**config.mk**
```make
export PLATFORM = ihp-sg13g2
export DESIGN_NAME = reg_serializer_flat
export DESIGN_NICKNAME = d
export VERILOG_FILES = /design/src/rtl/reg_serializer_pkg.sv /design/src/rtl/reg_serializer_if.sv /design/src/rtl/reg_serializer_shift_reg_piso.sv /design/src/rtl/reg_serializer.sv /design/src/flat_wrapper.sv
export SDC_FILE = /design/constraint.sdc
export NUM_CORES = 1
export LEC_CHECK = 0
export BUFFER_PORTS_ARGS = -buffer_cell sg13g2_buf_2
export CORE_UTILIZATION = 59
export DETAILED_ROUTE_END_ITERATION = 12
export MAX_ROUTING_LAYER = Metal4
export PLACE_DENSITY_LB_ADDON = 0.1
export SLEW_MARGIN = 0
export SYNTH_ARGS = -nofsm -noshare
export SYNTH_HDL_FRONTEND = slang
export SYNTH_SLANG_ARGS = --single-unit
```
**constraint.sdc**
```tcl
create_clock -name clk -period 2 [get_ports clk]
set_input_delay 0.3 -clock clk [delete_from_list [all_inputs] [get_ports clk]]
set_output_delay 0.3 -clock clk [all_outputs]
set_load 0.05 [all_outputs]
```
**src/rtl/reg_serializer_pkg.sv**
```systemverilog
// Shared definitions for the parallel-in / serial-out register reader.
package reg_serializer_pkg;

  localparam int DEFAULT_WIDTH = 16;

  typedef enum logic [1:0] {
    ST_IDLE  = 2'd0,
    ST_SHIFT = 2'd1,
    ST_DONE  = 2'd2
  } state_e;

endpackage

```
**src/rtl/reg_serializer_if.sv**
```systemverilog
// Handshake and status bundle between a word controller and reg_serializer.
interface reg_serializer_if #(
  parameter int WIDTH = 16
);
  logic                           start;
  logic [WIDTH-1:0]               d_in;
  logic                           ser_ready;
  logic                           ser_out;
  logic                           ser_valid;
  logic                           busy;
  logic                           done;
  logic [$clog2(WIDTH+1)-1:0]     bit_cnt;

  // Controller / consumer side
  modport master (
    output start, d_in, ser_ready,
    input  ser_out, ser_valid, busy, done, bit_cnt
  );

  // Serializer side
  modport slave (
    input  start, d_in, ser_ready,
    output ser_out, ser_valid, busy, done, bit_cnt
  );
endinterface

```
**src/rtl/reg_serializer_shift_reg_piso.sv**
```systemverilog
// Parallel-load, serial-out shift register. Shifts toward the output end
// and fills with zeros, so it drains to all-zero after WIDTH shifts.
module shift_reg_piso #(
  parameter int WIDTH     = 16,
  parameter bit MSB_FIRST = 1'b1
) (
  input  logic             clk_i,
  input  logic             rst_n_i,
  input  logic             load_i,
  input  logic             shift_i,
  input  logic [WIDTH-1:0] d_i,
  output logic             ser_o
);

  logic [WIDTH-1:0] sr_q;
  logic [WIDTH-1:0] sr_d;

  // Next-state: load wins over shift; otherwise hold
  always_comb begin
    sr_d = sr_q;
    if (load_i) begin
      sr_d = d_i;
    end else if (shift_i) begin
      if (MSB_FIRST) begin
        sr_d = {sr_q[WIDTH-2:0], 1'b0};
      end else begin
        sr_d = {1'b0, sr_q[WIDTH-1:1]};
      end
    end
  end

  // Shift register state, cleared by synchronous reset
  always_ff @(posedge clk_i) begin
    if (!rst_n_i) begin
      sr_q <= '0;
    end else begin
      sr_q <= sr_d;
    end
  end

  // The output end is a flop bit, so ser_o is registered
  assign ser_o = MSB_FIRST ? sr_q[WIDTH-1] : sr_q[0];

endmodule

```
**src/rtl/reg_serializer.sv**
```systemverilog
// Captures a word on start and emits it one bit per valid/ready transfer,
// reporting busy while active and a one-cycle done after the last bit.
module reg_serializer
  import reg_serializer_pkg::*;
#(
  parameter int WIDTH     = DEFAULT_WIDTH,
  parameter bit MSB_FIRST = 1'b1
) (
  input  logic              clk,
  input  logic              rst_n,
  reg_serializer_if.slave   bus
);

  localparam int                CNT_W = $clog2(WIDTH + 1);
  localparam logic [CNT_W-1:0]  LAST  = CNT_W'(WIDTH - 1);

  state_e             state_q, state_d;
  logic [CNT_W-1:0]   cnt_q, cnt_d;
  logic               valid_q, valid_d;
  logic               busy_q, busy_d;
  logic               done_q, done_d;
  logic               load;
  logic               shift;
  logic               xfer;

  // A bit is consumed only on an edge where both sides agree
  assign xfer = valid_q & bus.ser_ready;

  // Next-state and registered-output decode
  always_comb begin
    state_d = state_q;
    cnt_d   = cnt_q;
    valid_d = valid_q;
    busy_d  = busy_q;
    done_d  = 1'b0;
    load    = 1'b0;
    shift   = 1'b0;
    case (state_q)
      ST_IDLE: begin
        busy_d  = 1'b0;
        valid_d = 1'b0;
        cnt_d   = '0;
        if (bus.start) begin
          load    = 1'b1;
          busy_d  = 1'b1;
          valid_d = 1'b1;
          state_d = ST_SHIFT;
        end
      end
      ST_SHIFT: begin
        // start is deliberately not looked at here
        if (xfer) begin
          shift = 1'b1;
          cnt_d = cnt_q + 1'b1;
          if (cnt_q == LAST) begin
            valid_d = 1'b0;
            done_d  = 1'b1;
            state_d = ST_DONE;
          end
        end
      end
      ST_DONE: begin
        busy_d  = 1'b0;
        cnt_d   = '0;
        state_d = ST_IDLE;
      end
      default: begin
        busy_d  = 1'b0;
        valid_d = 1'b0;
        cnt_d   = '0;
        state_d = ST_IDLE;
      end
    endcase
  end

  // Control state and registered status outputs
  always_ff @(posedge clk) begin
    if (!rst_n) begin
      state_q <= ST_IDLE;
      cnt_q   <= '0;
      valid_q <= 1'b0;
      busy_q  <= 1'b0;
      done_q  <= 1'b0;
    end else begin
      state_q <= state_d;
      cnt_q   <= cnt_d;
      valid_q <= valid_d;
      busy_q  <= busy_d;
      done_q  <= done_d;
    end
  end

  shift_reg_piso #(
    .WIDTH     (WIDTH),
    .MSB_FIRST (MSB_FIRST)
  ) u_piso (
    .clk_i   (clk),
    .rst_n_i (rst_n),
    .load_i  (load),
    .shift_i (shift),
    .d_i     (bus.d_in),
    .ser_o   (bus.ser_out)
  );

  assign bus.ser_valid = valid_q;
  assign bus.busy      = busy_q;
  assign bus.done      = done_q;
  assign bus.bit_cnt   = cnt_q;

endmodule

```
**src/flat_wrapper.sv**
```systemverilog
// flat-port wrapper written by rule: the top's interface ports become plain ports
module reg_serializer_flat import reg_serializer_pkg::*;
#(
  parameter int WIDTH     = DEFAULT_WIDTH,
  parameter bit MSB_FIRST = 1'b1
)
  (clk, rst_n, bus_start, bus_d_in, bus_ser_ready, bus_ser_out, bus_ser_valid, bus_busy, bus_done, bus_bit_cnt);
  reg_serializer_if #(.WIDTH(WIDTH)) bus_i ();
  input  logic clk;
  input  logic rst_n;
  input wire logic [$bits(bus_i.start)-1:0] bus_start;
  input wire logic [$bits(bus_i.d_in)-1:0] bus_d_in;
  input wire logic [$bits(bus_i.ser_ready)-1:0] bus_ser_ready;
  output wire logic [$bits(bus_i.ser_out)-1:0] bus_ser_out;
  output wire logic [$bits(bus_i.ser_valid)-1:0] bus_ser_valid;
  output wire logic [$bits(bus_i.busy)-1:0] bus_busy;
  output wire logic [$bits(bus_i.done)-1:0] bus_done;
  output wire logic [$bits(bus_i.bit_cnt)-1:0] bus_bit_cnt;
  assign bus_i.start = bus_start;
  assign bus_i.d_in = bus_d_in;
  assign bus_i.ser_ready = bus_ser_ready;
  assign bus_ser_out = bus_i.ser_out;
  assign bus_ser_valid = bus_i.ser_valid;
  assign bus_busy = bus_i.busy;
  assign bus_done = bus_i.done;
  assign bus_bit_cnt = bus_i.bit_cnt;
  reg_serializer #(.WIDTH(WIDTH), .MSB_FIRST(MSB_FIRST)) u_core (.clk(clk), .rst_n(rst_n), .bus(bus_i));
endmodule
```
==> flow_summary.json, run 1 <==
{
  "period_share": 0.632,
  "dieArea_sq_mm": 0.00995,
  "syn_avg_cell_area_sq_um": 16.5,
  "slowest_stage": "dfrbpq_1",
  "numCtsBuffers": 5,
  "netlist_instances": 150,
  "place_ws_ps": 763,
  "worst_slack_ps": 736,
  "pwr-share-comb": 0.105,
  "gr-usage-all-layers": 0.0990,
  "dr.pass1.iters": 4,
  "place_inst": 206,
  "synth_top_cell_by_area": "dfrbpq_1",
  "yosysSeqAreaShare": 0.515,
  "min_period_ps": 1260,
  "clk_pin_slew_ps": 80,
  "slew_viol_final": 0,
  "final_area_sq_mm": 0.00298,
  "worstPathCellList": "nor2b_2, buf_1, a22oi_1, buf_1, a221oi_1",
  "yosys-top-cells-area": "dfrbpq_1 51%, a221oi_1 9.4%, nand4_1 5.7%, o21ai_1 5.5%, inv_1 3.7%",
  "drive_gt1_frac": 0.164,
  "rows": 16,
  "port_buffers": 28,
  "power_frac_seq": 0.736,
  "p_switching_uw": 186,
  "postCtsSetupBuffers": 0,
  "crit_top_cell": "buf_1",
  "worst_pin_slew_ps": 329,
  "setup_violations": 0,
  "vdd_ir_drop_max_mv": 1.92,
  "switching_share": 0.183,
  "syn_area_sq_mm": 0.00247,
  "internal_power_uw": 830,
  "status": "finished, final reports clean",
  "drt.antenna.violating_nets": 0,
  "hpwl_um": 3530,
  "netlist-cell-type-count": 25,
  "via_count": 1228,
  "p_per_area_mw_per_mm2": 342,
  "endpoint_kind": "register",
  "globalplace.congestion": 0.605,
  "max_freq_mhz": 791,
  "max_stage_delay_ps": 250,
  "cp_data_arrival_time_ps": 1310,
  "coreArea_sq_mm": 0.00389,
  "crit_required_ps": 2040,
  "postPlaceCellArea_sq_mm": 0.00292,
  "worstPathMaxFanout": 8,
  "pwr-share-clk": 0.160,
  "cts_tree": "built",
  "total_power_mw": 1.02,
  "finalNetCount": 233,
  "synth.top_cell.area_share": 0.515,
  "post_cts_resize_count": 0,
  "hold_viol_final": 0,
  "grt_max_degree": 9,
  "ys_seq_elements": 26,
  "clockRootBuffer": "buf_2",
  "ioPinCount": 29,
  "drc": 0,
  "fp.dieH_um": 99.8,
  "worstHoldPathType": "in2reg",
  "wl_um": 4500,
  "startpoint_type": "register",
  "drv_fanout": 0,
  "taps": 0,
  "drt-initial-drc-count": 108,
  "synth_warnings": 1,
  "finalSetupTns_ps": 0,
  "viasPerCell": 5.77,
  "initial_core_util": 0.636,
  "grt_pass1_vias": 1285,
  "stdcell_count": 213,
  "wl_per_cell_um": 21.1,
  "clock-sinks": 26,
  "maxCapViolCount": 0,
  "cts.htree.levels": 2,
  "path_class": "reg2reg",
  "rsz0062_at_grt": "false",
  "grt_pass1_wl_um": 7630,
  "holdBufCountCts": 0,
  "fp.dieW_um": 99.8,
  "p_leak_nw": 71.0,
  "antenna_found_initial": 0,
  "overflow": 0,
  "antennaDiodeCount": 0,
  "clock_latency_ps": 210,
  "finClkSkew_ps": 4.57,
  "num-fill-cells": 182,
  "max-slew-margin-rel": 0.869,
  "clockBufferDepth": 2,
  "syn_to_final_growth_pct": 20.2
}
-- metrics by stage --
stage | hold slack, ps | util
5_1_grt | 267 | 0.765
2_1_floorplan | 276 | -
3_5_place_dp | 293 | 0.750
6_report | 291 | 0.765
4_1_cts | 286 | 0.765
3_3_place_gp | 288 | 0.750
-- cell type report --
| class | instances | area, sq um | share of cell area |
|---|---|---|---|
| tie cells | 26 | 189 | 0.0634 |
| clock buffers | 5 | 45.4 | 0.0152 |
| clock inverters | 2 | 10.9 | 0.00366 |
| repair buffers | 44 | 370 | 0.124 |
| flip-flops and latches | 26 | 1270 | 0.428 |
| multi-input cells | 93 | 994 | 0.334 |
| inverters | 17 | 92.5 | 0.0311 |
-- routing by layer --
layer | GRT usage | up-vias | wire length, um
Metal1 | - | 655 | -
Metal2 | 0.198 | 542 | 2560
Metal3 | 0.0958 | 31 | 1770
Metal4 | 0.00401 | 0 | 169
Metal5 | - | - | 0
-- cells in the mapped netlist --
| cell type | instances |
|---|---|
| or2_1 | 9 |
| and4_1 | 1 |
| xnor2_1 | 2 |
| a221oi_1 | 16 |
| o21ai_1 | 15 |
| buf_2 | 7 |
| nand2b_1 | 1 |
| a22oi_1 | 1 |
| nor3_1 | 1 |
| nand4_1 | 13 |
| nor2b_2 | 2 |
| inv_1 | 17 |
| a21oi_1 | 3 |
| and2_1 | 3 |
| nand3_1 | 2 |
| tiehi | 1 |
| or3_1 | 2 |
| a21o_1 | 1 |
| nor2b_1 | 1 |
| dfrbpq_1 | 26 |
| buf_1 | 6 |
| nand2_1 | 8 |
| nor2_1 | 5 |
| xor2_1 | 1 |
| nand3b_1 | 6 |
-- final timing paths --
check | start | to | slack, ps | cells past startpoint
setup / recovery | u_core.state_q[0] | u_core.u_piso.sr_q[8] | 740 | 5
hold / removal | bus_d_in[5] | u_core.u_piso.sr_q[5] | 290 | 3
setup reg to reg | u_core.state_q[0] | u_core.u_piso.sr_q[8] | 740 | 5
hold reg to reg | u_core.u_piso.sr_q[0] | u_core.u_piso.sr_q[1] | 310 | 2
-- cells by family after synthesis --
family / synth area share
other: 0.00293
XOR/XNOR: 0.0176
AND/OR/NAND/NOR: 0.215
AO/OA/AOI/OAI: 0.169
buffers and inverters: 0.0806
flip-flops: 0.515
-- registers in the layout (all words and copies together) (netlist names) --
| name | flops |
|---|---|
| u_core.bus.done | 1 |
| u_core.state_q | 2 |
| u_core.bus.bit_cnt | 5 |
| u_core.u_piso.sr_q | 16 |
| u_core.bus.ser_valid | 1 |
| u_core.bus.busy | 1 |
-- placed cells by master (no fill, tap or decap), types with 2 or more instances in the layout --
cell	netlist	routed
o21ai_1	15	15
nand4_1	13	13
nand3b_1	6	6
nor2b_2	2	2
tiehi	1	26
buf_1	6	16
inv_1	17	19
and2_1	3	3
nor2_1	5	5
or3_1	2	2
buf_2	7	33
a21oi_1	3	3
nand3_1	2	2
a221oi_1	16	16
dfrbpq_1	26	26
nand2_1	8	8
xnor2_1	2	2
or2_1	9	9
-- critical path, delay by kind of cell, from the launching register on --
kind,cells,cell delay (ps)
simple gates,1,150
flops,1,250
buf+inv,2,340
compound gates,2,360
-- power groups by stage --
stage                     Clock [mW]  Sequential (mW)  Combinational (mW)
after floorplan                    0            0.768              0.0643
after CTS                      0.167            0.747               0.105
after detailed placement           0            0.763               0.104
after global placement             0            0.761               0.101
final                          0.162            0.748               0.107
after global routing           0.184            0.748               0.119
Power figures use the tool's default switching activity.
==> run 2: changes to the inputs <==
--- a/config.mk
+++ b/config.mk
@@ -6,7 +6,7 @@
 export NUM_CORES = 1
 export LEC_CHECK = 0
 export BUFFER_PORTS_ARGS = -buffer_cell sg13g2_buf_2
-export CORE_UTILIZATION = 59
+export CORE_UTILIZATION = 49
 export DETAILED_ROUTE_END_ITERATION = 12
 export MAX_ROUTING_LAYER = Metal4
 export PLACE_DENSITY_LB_ADDON = 0.1
==> constraint.sdc (replaced) <==
create_clock -name clk -period 1.1 [get_ports clk]
set_input_delay 0.165 -clock clk [delete_from_list [all_inputs] [get_ports clk]]
set_output_delay 0.165 -clock clk [all_outputs]
set_load 0.05 [all_outputs]
==> flow_summary.json, run 2 (synthesis results as in run 1) <==
{
  "port_buffers": 28,
  "clockRootBuffer": "buf_4",
  "period_share": 0.887,
  "dr.pass1.iters": 4,
  "globalplace.congestion": 0.632,
  "ioPinCount": 29,
  "clockBufferDepth": 2,
  "dieArea_sq_mm": 0.0113,
  "path_class": "reg2reg",
  "crit_required_ps": 1150,
  "finalNetCount": 236,
  "reg2reg_depth": 4,
  "syn_to_final_growth_pct": 23.2,
  "gr-usage-all-layers": 0.0840,
  "setup_violations": 0,
  "worst_slack_ps": 124,
  "vdd_ir_drop_max_mv": 9.48,
  "drc": 0,
  "fp.dieW_um": 106,
  "clock_latency_ps": 200,
  "min_period_ps": 976,
  "hold_viol_final": 0,
  "worstHoldPathType": "in2reg",
  "clock-sinks": 26,
  "endpoint_kind": "register",
  "hp-start": "bus_d_in[4]",
  "whs_path_depth": 3,
  "cts.htree.levels": 2,
  "wl_um": 4500,
  "overflow": 0,
  "drv_fanout": 0,
  "postCtsSetupBuffers": 0,
  "post_cts_resize_count": 0,
  "finClkSkew_ps": 4.22,
  "largest_reg_flops": 16,
  "startpoint_type": "register",
  "status": "finished, final reports clean",
  "place_ws_ps": 111,
  "metal4_length_um": 139,
  "metal2_length_um": 2530,
  "drt-initial-drc-count": 84,
  "grt_max_degree": 9,
  "finalSetupTns_ps": 0,
  "cp_data_arrival_time_ps": 1020,
  "drive_gt1_frac": 0.194,
  "rsz0062_at_grt": "false",
  "coreArea_sq_mm": 0.00480,
  "routed.top_layer": "Metal4",
  "taps": 0,
  "grt_pass1_vias": 1241,
  "final_common_cell": "buf_2",
  "r2r-end": "u_core.u_piso.sr_q[10]",
  "rows": 18,
  "max-slew-margin-rel": 0.901,
  "r2r-start": "u_core.bus.ser_valid",
  "wl_metal3_um": 1830,
  "reg2reg_slack_ps": 120,
  "drt.antenna.violating_nets": 0,
  "hpwl_um": 3580,
  "cts_tree": "built",
  "slew_viol_final": 0,
  "maxCapViolCount": 0,
  "initial_core_util": 0.515,
  "p_per_area_mw_per_mm2": 638,
  "worstPathMaxFanout": 8,
  "top_register": "u_core.u_piso.sr_q",
  "antenna_found_initial": 0,
  "num-fill-cells": 266,
  "wl_per_cell_um": 20.8,
  "final_cell_mix": "32 x buf_2, 26 x dfrbpq_1, 26 x tiehi, 19 x inv_1, 16 x a221oi_1",
  "total_power_mw": 1.95,
  "viasPerCell": 5.63,
  "antennaDiodeCount": 0,
  "numCtsBuffers": 5,
  "grt_pass1_wl_um": 7390,
  "clk_pin_slew_ps": 50,
  "holdBufCountCts": 0,
  "via_count": 1216,
  "fp.dieH_um": 106,
  "worst_pin_slew_ps": 249,
  "p_leak_nw": 120,
  "max_freq_mhz": 1030,
  "hold_end": "u_core.u_piso.sr_q[4]"
}
## run 2: changes by cell type in the layout (fill, tap and decap cells not counted)
cell    delta
buf_4      +7
buf_1      -3
and2_1     -1
and2_2     +1
buf_2      -1
## run 2: through the flow
step / instance area [sq um] / instances / hold slack, ps / utilization
floorplan: 2660 / 175 / 276 / -
global placement: 2960 / 209 / 288 / 0.617
detailed placement: 2960 / 209 / 297 / 0.617
CTS: 3050 / 216 / 172 / 0.635
global route: 3050 / 216 / 176 / 0.635
finish: 3050 / 216 / 179 / 0.635
## run 2: power breakdown
part / total, mW / switching [mW] / internal (mW)
combinational: 0.202 / 0.121 / 0.0810
clock: 0.376 / 0.202 / 0.174
sequential: 1.37 / 0.0196 / 1.35
## run 2: final cells by class
cell class,instances,area [sq um],area share
Clock buffer,5,72.6,0.0238
Clock inverter,2,10.9,0.00357
Sequential cell,26,1270,0.418
Timing Repair Buffer,47,414,0.136
Inverter,17,92.5,0.0304
Tie cell,26,189,0.0619
Multi-Input combinational cell,93,996,0.327
## run 2: how the worst max path moves through the flow
stage                         startpoint                endpoint  slack (ps)  depth (start not counted)
floorplan           u_core.bus.ser_valid    u_core.bus.ser_valid          50                          3
global placement           bus_ser_ready   u_core.u_piso.sr_q[8]         170                          5
detailed placement  u_core.bus.ser_valid  u_core.u_piso.sr_q[12]         110                          4
CTS                 u_core.bus.ser_valid  u_core.u_piso.sr_q[10]          90                          4
global route           u_core.state_q[0]   u_core.u_piso.sr_q[1]          20                          5
finish              u_core.bus.ser_valid  u_core.u_piso.sr_q[10]         120                          4
## run 2: critical path, stage by stage (launching register included)
cell and delay, ps:
dfrbpq_1 240, and2_2 180, a22oi_1 120, buf_2 150, a221oi_1 140
## run 2: routing by layer
layer / up-vias / track usage
Metal3: 24 / 0.0831
Metal5: - / -
Metal1: 664 / -
Metal2: 528 / 0.169
Metal4: 0 / 0
==> run 3: changes to the inputs <==
--- a/config.mk
+++ b/config.mk
@@ -6,7 +6,8 @@
 export NUM_CORES = 1
 export LEC_CHECK = 0
 export BUFFER_PORTS_ARGS = -buffer_cell sg13g2_buf_2
-export CORE_UTILIZATION = 49
+export CORE_MARGIN = 20
+export CORE_UTILIZATION = 30
 export DETAILED_ROUTE_END_ITERATION = 12
 export MAX_ROUTING_LAYER = Metal4
 export PLACE_DENSITY_LB_ADDON = 0.1
==> flow_summary.json, run 3 (synthesis results as in run 1) <==
{
  "status": "finished, final reports clean",
  "switching_share": 0.178,
  "multi_input_area_sq_um": 994,
  "via_count": 1220,
  "p_switching_uw": 347,
  "min_period_ps": 997,
  "grt_max_degree": 9,
  "cts_tree": "built",
  "globalplace.congestion": 0.630,
  "path_class": "reg2reg",
  "finalNetCount": 240,
  "drv_fanout": 0,
  "p_leak_nw": 302,
  "numCtsBuffers": 5,
  "hpwl_um": 3720,
  "num-fill-cells": 528,
  "worstHoldPathType": "in2reg",
  "drt.antenna.violating_nets": 0,
  "clockBufferDepth": 2,
  "hold_viol_final": 0,
  "pwr-share-clk": 0.196,
  "antenna_found_initial": 0,
  "dieArea_sq_mm": 0.0171,
  "overflow": 0,
  "top_register": "u_core.u_piso.sr_q",
  "fp.dieW_um": 131,
  "internal_power_mw": 1.61,
  "endpoint_kind": "register",
  "final_cell_mix": "29 x buf_2, 26 x dfrbpq_1, 26 x tiehi, 19 x inv_1, 19 x buf_1",
  "postPlaceCellArea_sq_mm": 0.00301,
  "slew_viol_final": 0,
  "reg2reg_depth": 5,
  "finalSetupTns_ps": 0,
  "crit_required_ps": 1180,
  "antennaDiodeCount": 0,
  "seq_area_sq_mm": 0.00127,
  "syn_to_final_growth_pct": 25.1,
  "coreArea_sq_mm": 0.00785,
  "total_power_mw": 1.96,
  "final_common_cell": "buf_2",
  "pwr-share-comb": 0.106,
  "dr.pass1.iters": 4,
  "worst_pin_slew_ps": 206,
  "rows": 23,
  "largest_reg_flops": 16,
  "fp.dieH_um": 131,
  "drc": 0,
  "max_freq_mhz": 1000,
  "ioPinCount": 29,
  "postCtsSetupBuffers": 0,
  "setup_violations": 0,
  "vdd_ir_drop_max_mv": 5.89,
  "cts.htree.levels": 2,
  "p_per_area_mw_per_mm2": 632,
  "gr-usage-all-layers": 0.0534,
  "drt-initial-drc-count": 45,
  "port_buffers": 28,
  "cp_data_arrival_time_ps": 1080,
  "r2r-start": "u_core.state_q[0]",
  "initial_core_util": 0.315,
  "drive_gt1_frac": 0.177,
  "r2r-end": "u_core.u_piso.sr_q[2]",
  "clk_pin_slew_ps": 50,
  "cp-endpoint": "u_core.u_piso.sr_q[2]",
  "period_share": 0.907,
  "worstPathMaxFanout": 8,
  "clock-sinks": 26,
  "wl_um": 4640,
  "final_area_sq_mm": 0.00310,
  "clockRootBuffer": "buf_4",
  "whs_ps": 174,
  "grt_pass1_vias": 1251,
  "holdBufCountCts": 0,
  "max-slew-margin-rel": 0.918,
  "rsz0062_at_grt": "false",
  "grt_pass1_wl_um": 7390,
  "clock_latency_ps": 200,
  "startpoint_type": "register",
  "post_cts_resize_count": 0,
  "finClkSkew_ps": 5.90,
  "maxCapViolCount": 0,
  "viasPerCell": 5.55,
  "power_frac_seq": 0.698,
  "taps": 0,
  "wl_per_cell_um": 21.1,
  "reg2reg_slack_ps": 100,
  "startpoint": "u_core.state_q[0]"
}
-- run 3: cell count changes in the layout (fill, tap and decap cells not counted), sizes merged --
cell	delta
buf	+4
-- run 3: how the worst min path moves through the flow --
| stage | depth (start not counted) | slack [ps] | endpoint | start |
|---|---|---|---|---|
| after global routing | 3 | 180 | u_core.u_piso.sr_q[7] | bus_d_in[7] |
| after global placement | 2 | 290 | u_core.u_piso.sr_q[15] | u_core.u_piso.sr_q[15] |
| after CTS | 3 | 170 | u_core.u_piso.sr_q[5] | bus_d_in[5] |
| after floorplan | 2 | 280 | u_core.u_piso.sr_q[1] | u_core.u_piso.sr_q[0] |
| after detailed placement | 2 | 290 | u_core.u_piso.sr_q[15] | u_core.u_piso.sr_q[15] |
| final | 3 | 170 | u_core.u_piso.sr_q[4] | bus_d_in[4] |
-- run 3: stage by stage --
step / worst slack [ps] / util / std cells
finish: 103 / 0.395 / 220
global route: 14.2 / 0.395 / 220
CTS: 108 / 0.395 / 220
floorplan: 53.6 / - / 175
detailed placement: 126 / 0.384 / 213
global placement: 106 / 0.384 / 213
-- run 3: layer usage --
layer,up-vias,routed length (um),global-route usage
Metal1,675,-,-
Metal2,533,2540,0.0979
Metal3,12,2050,0.0599
Metal4,0,41,0
Metal5,-,0,-
-- run 3: final cells by class --
class	count	area share
Multi-Input combinational cell	93	0.321
Timing Repair Buffer	51	0.149
Tie cell	26	0.0610
Inverter	17	0.0299
Sequential cell	26	0.411
Clock buffer	5	0.0234
Clock inverter	2	0.00352
-- run 3: worst max-delay path, stage by stage, from the launching register on --
cell and delay, ps:
dfrbpq_1 190, nor2b_2 160, buf_1 190, buf_1 130
nand4_1 140, nand3b_1 80
-- run 3: power by group through the flow --
| stage | Combinational, mW | Clock, mW | Sequential (mW) |
|---|---|---|---|
| floorplan | 0.117 | 0 | 1.40 |
| global placement | 0.207 | 0 | 1.38 |
| detailed placement | 0.207 | 0 | 1.38 |
| CTS | 0.209 | 0.403 | 1.36 |
| global route | 0.233 | 0.440 | 1.37 |
| finish | 0.207 | 0.383 | 1.36 |
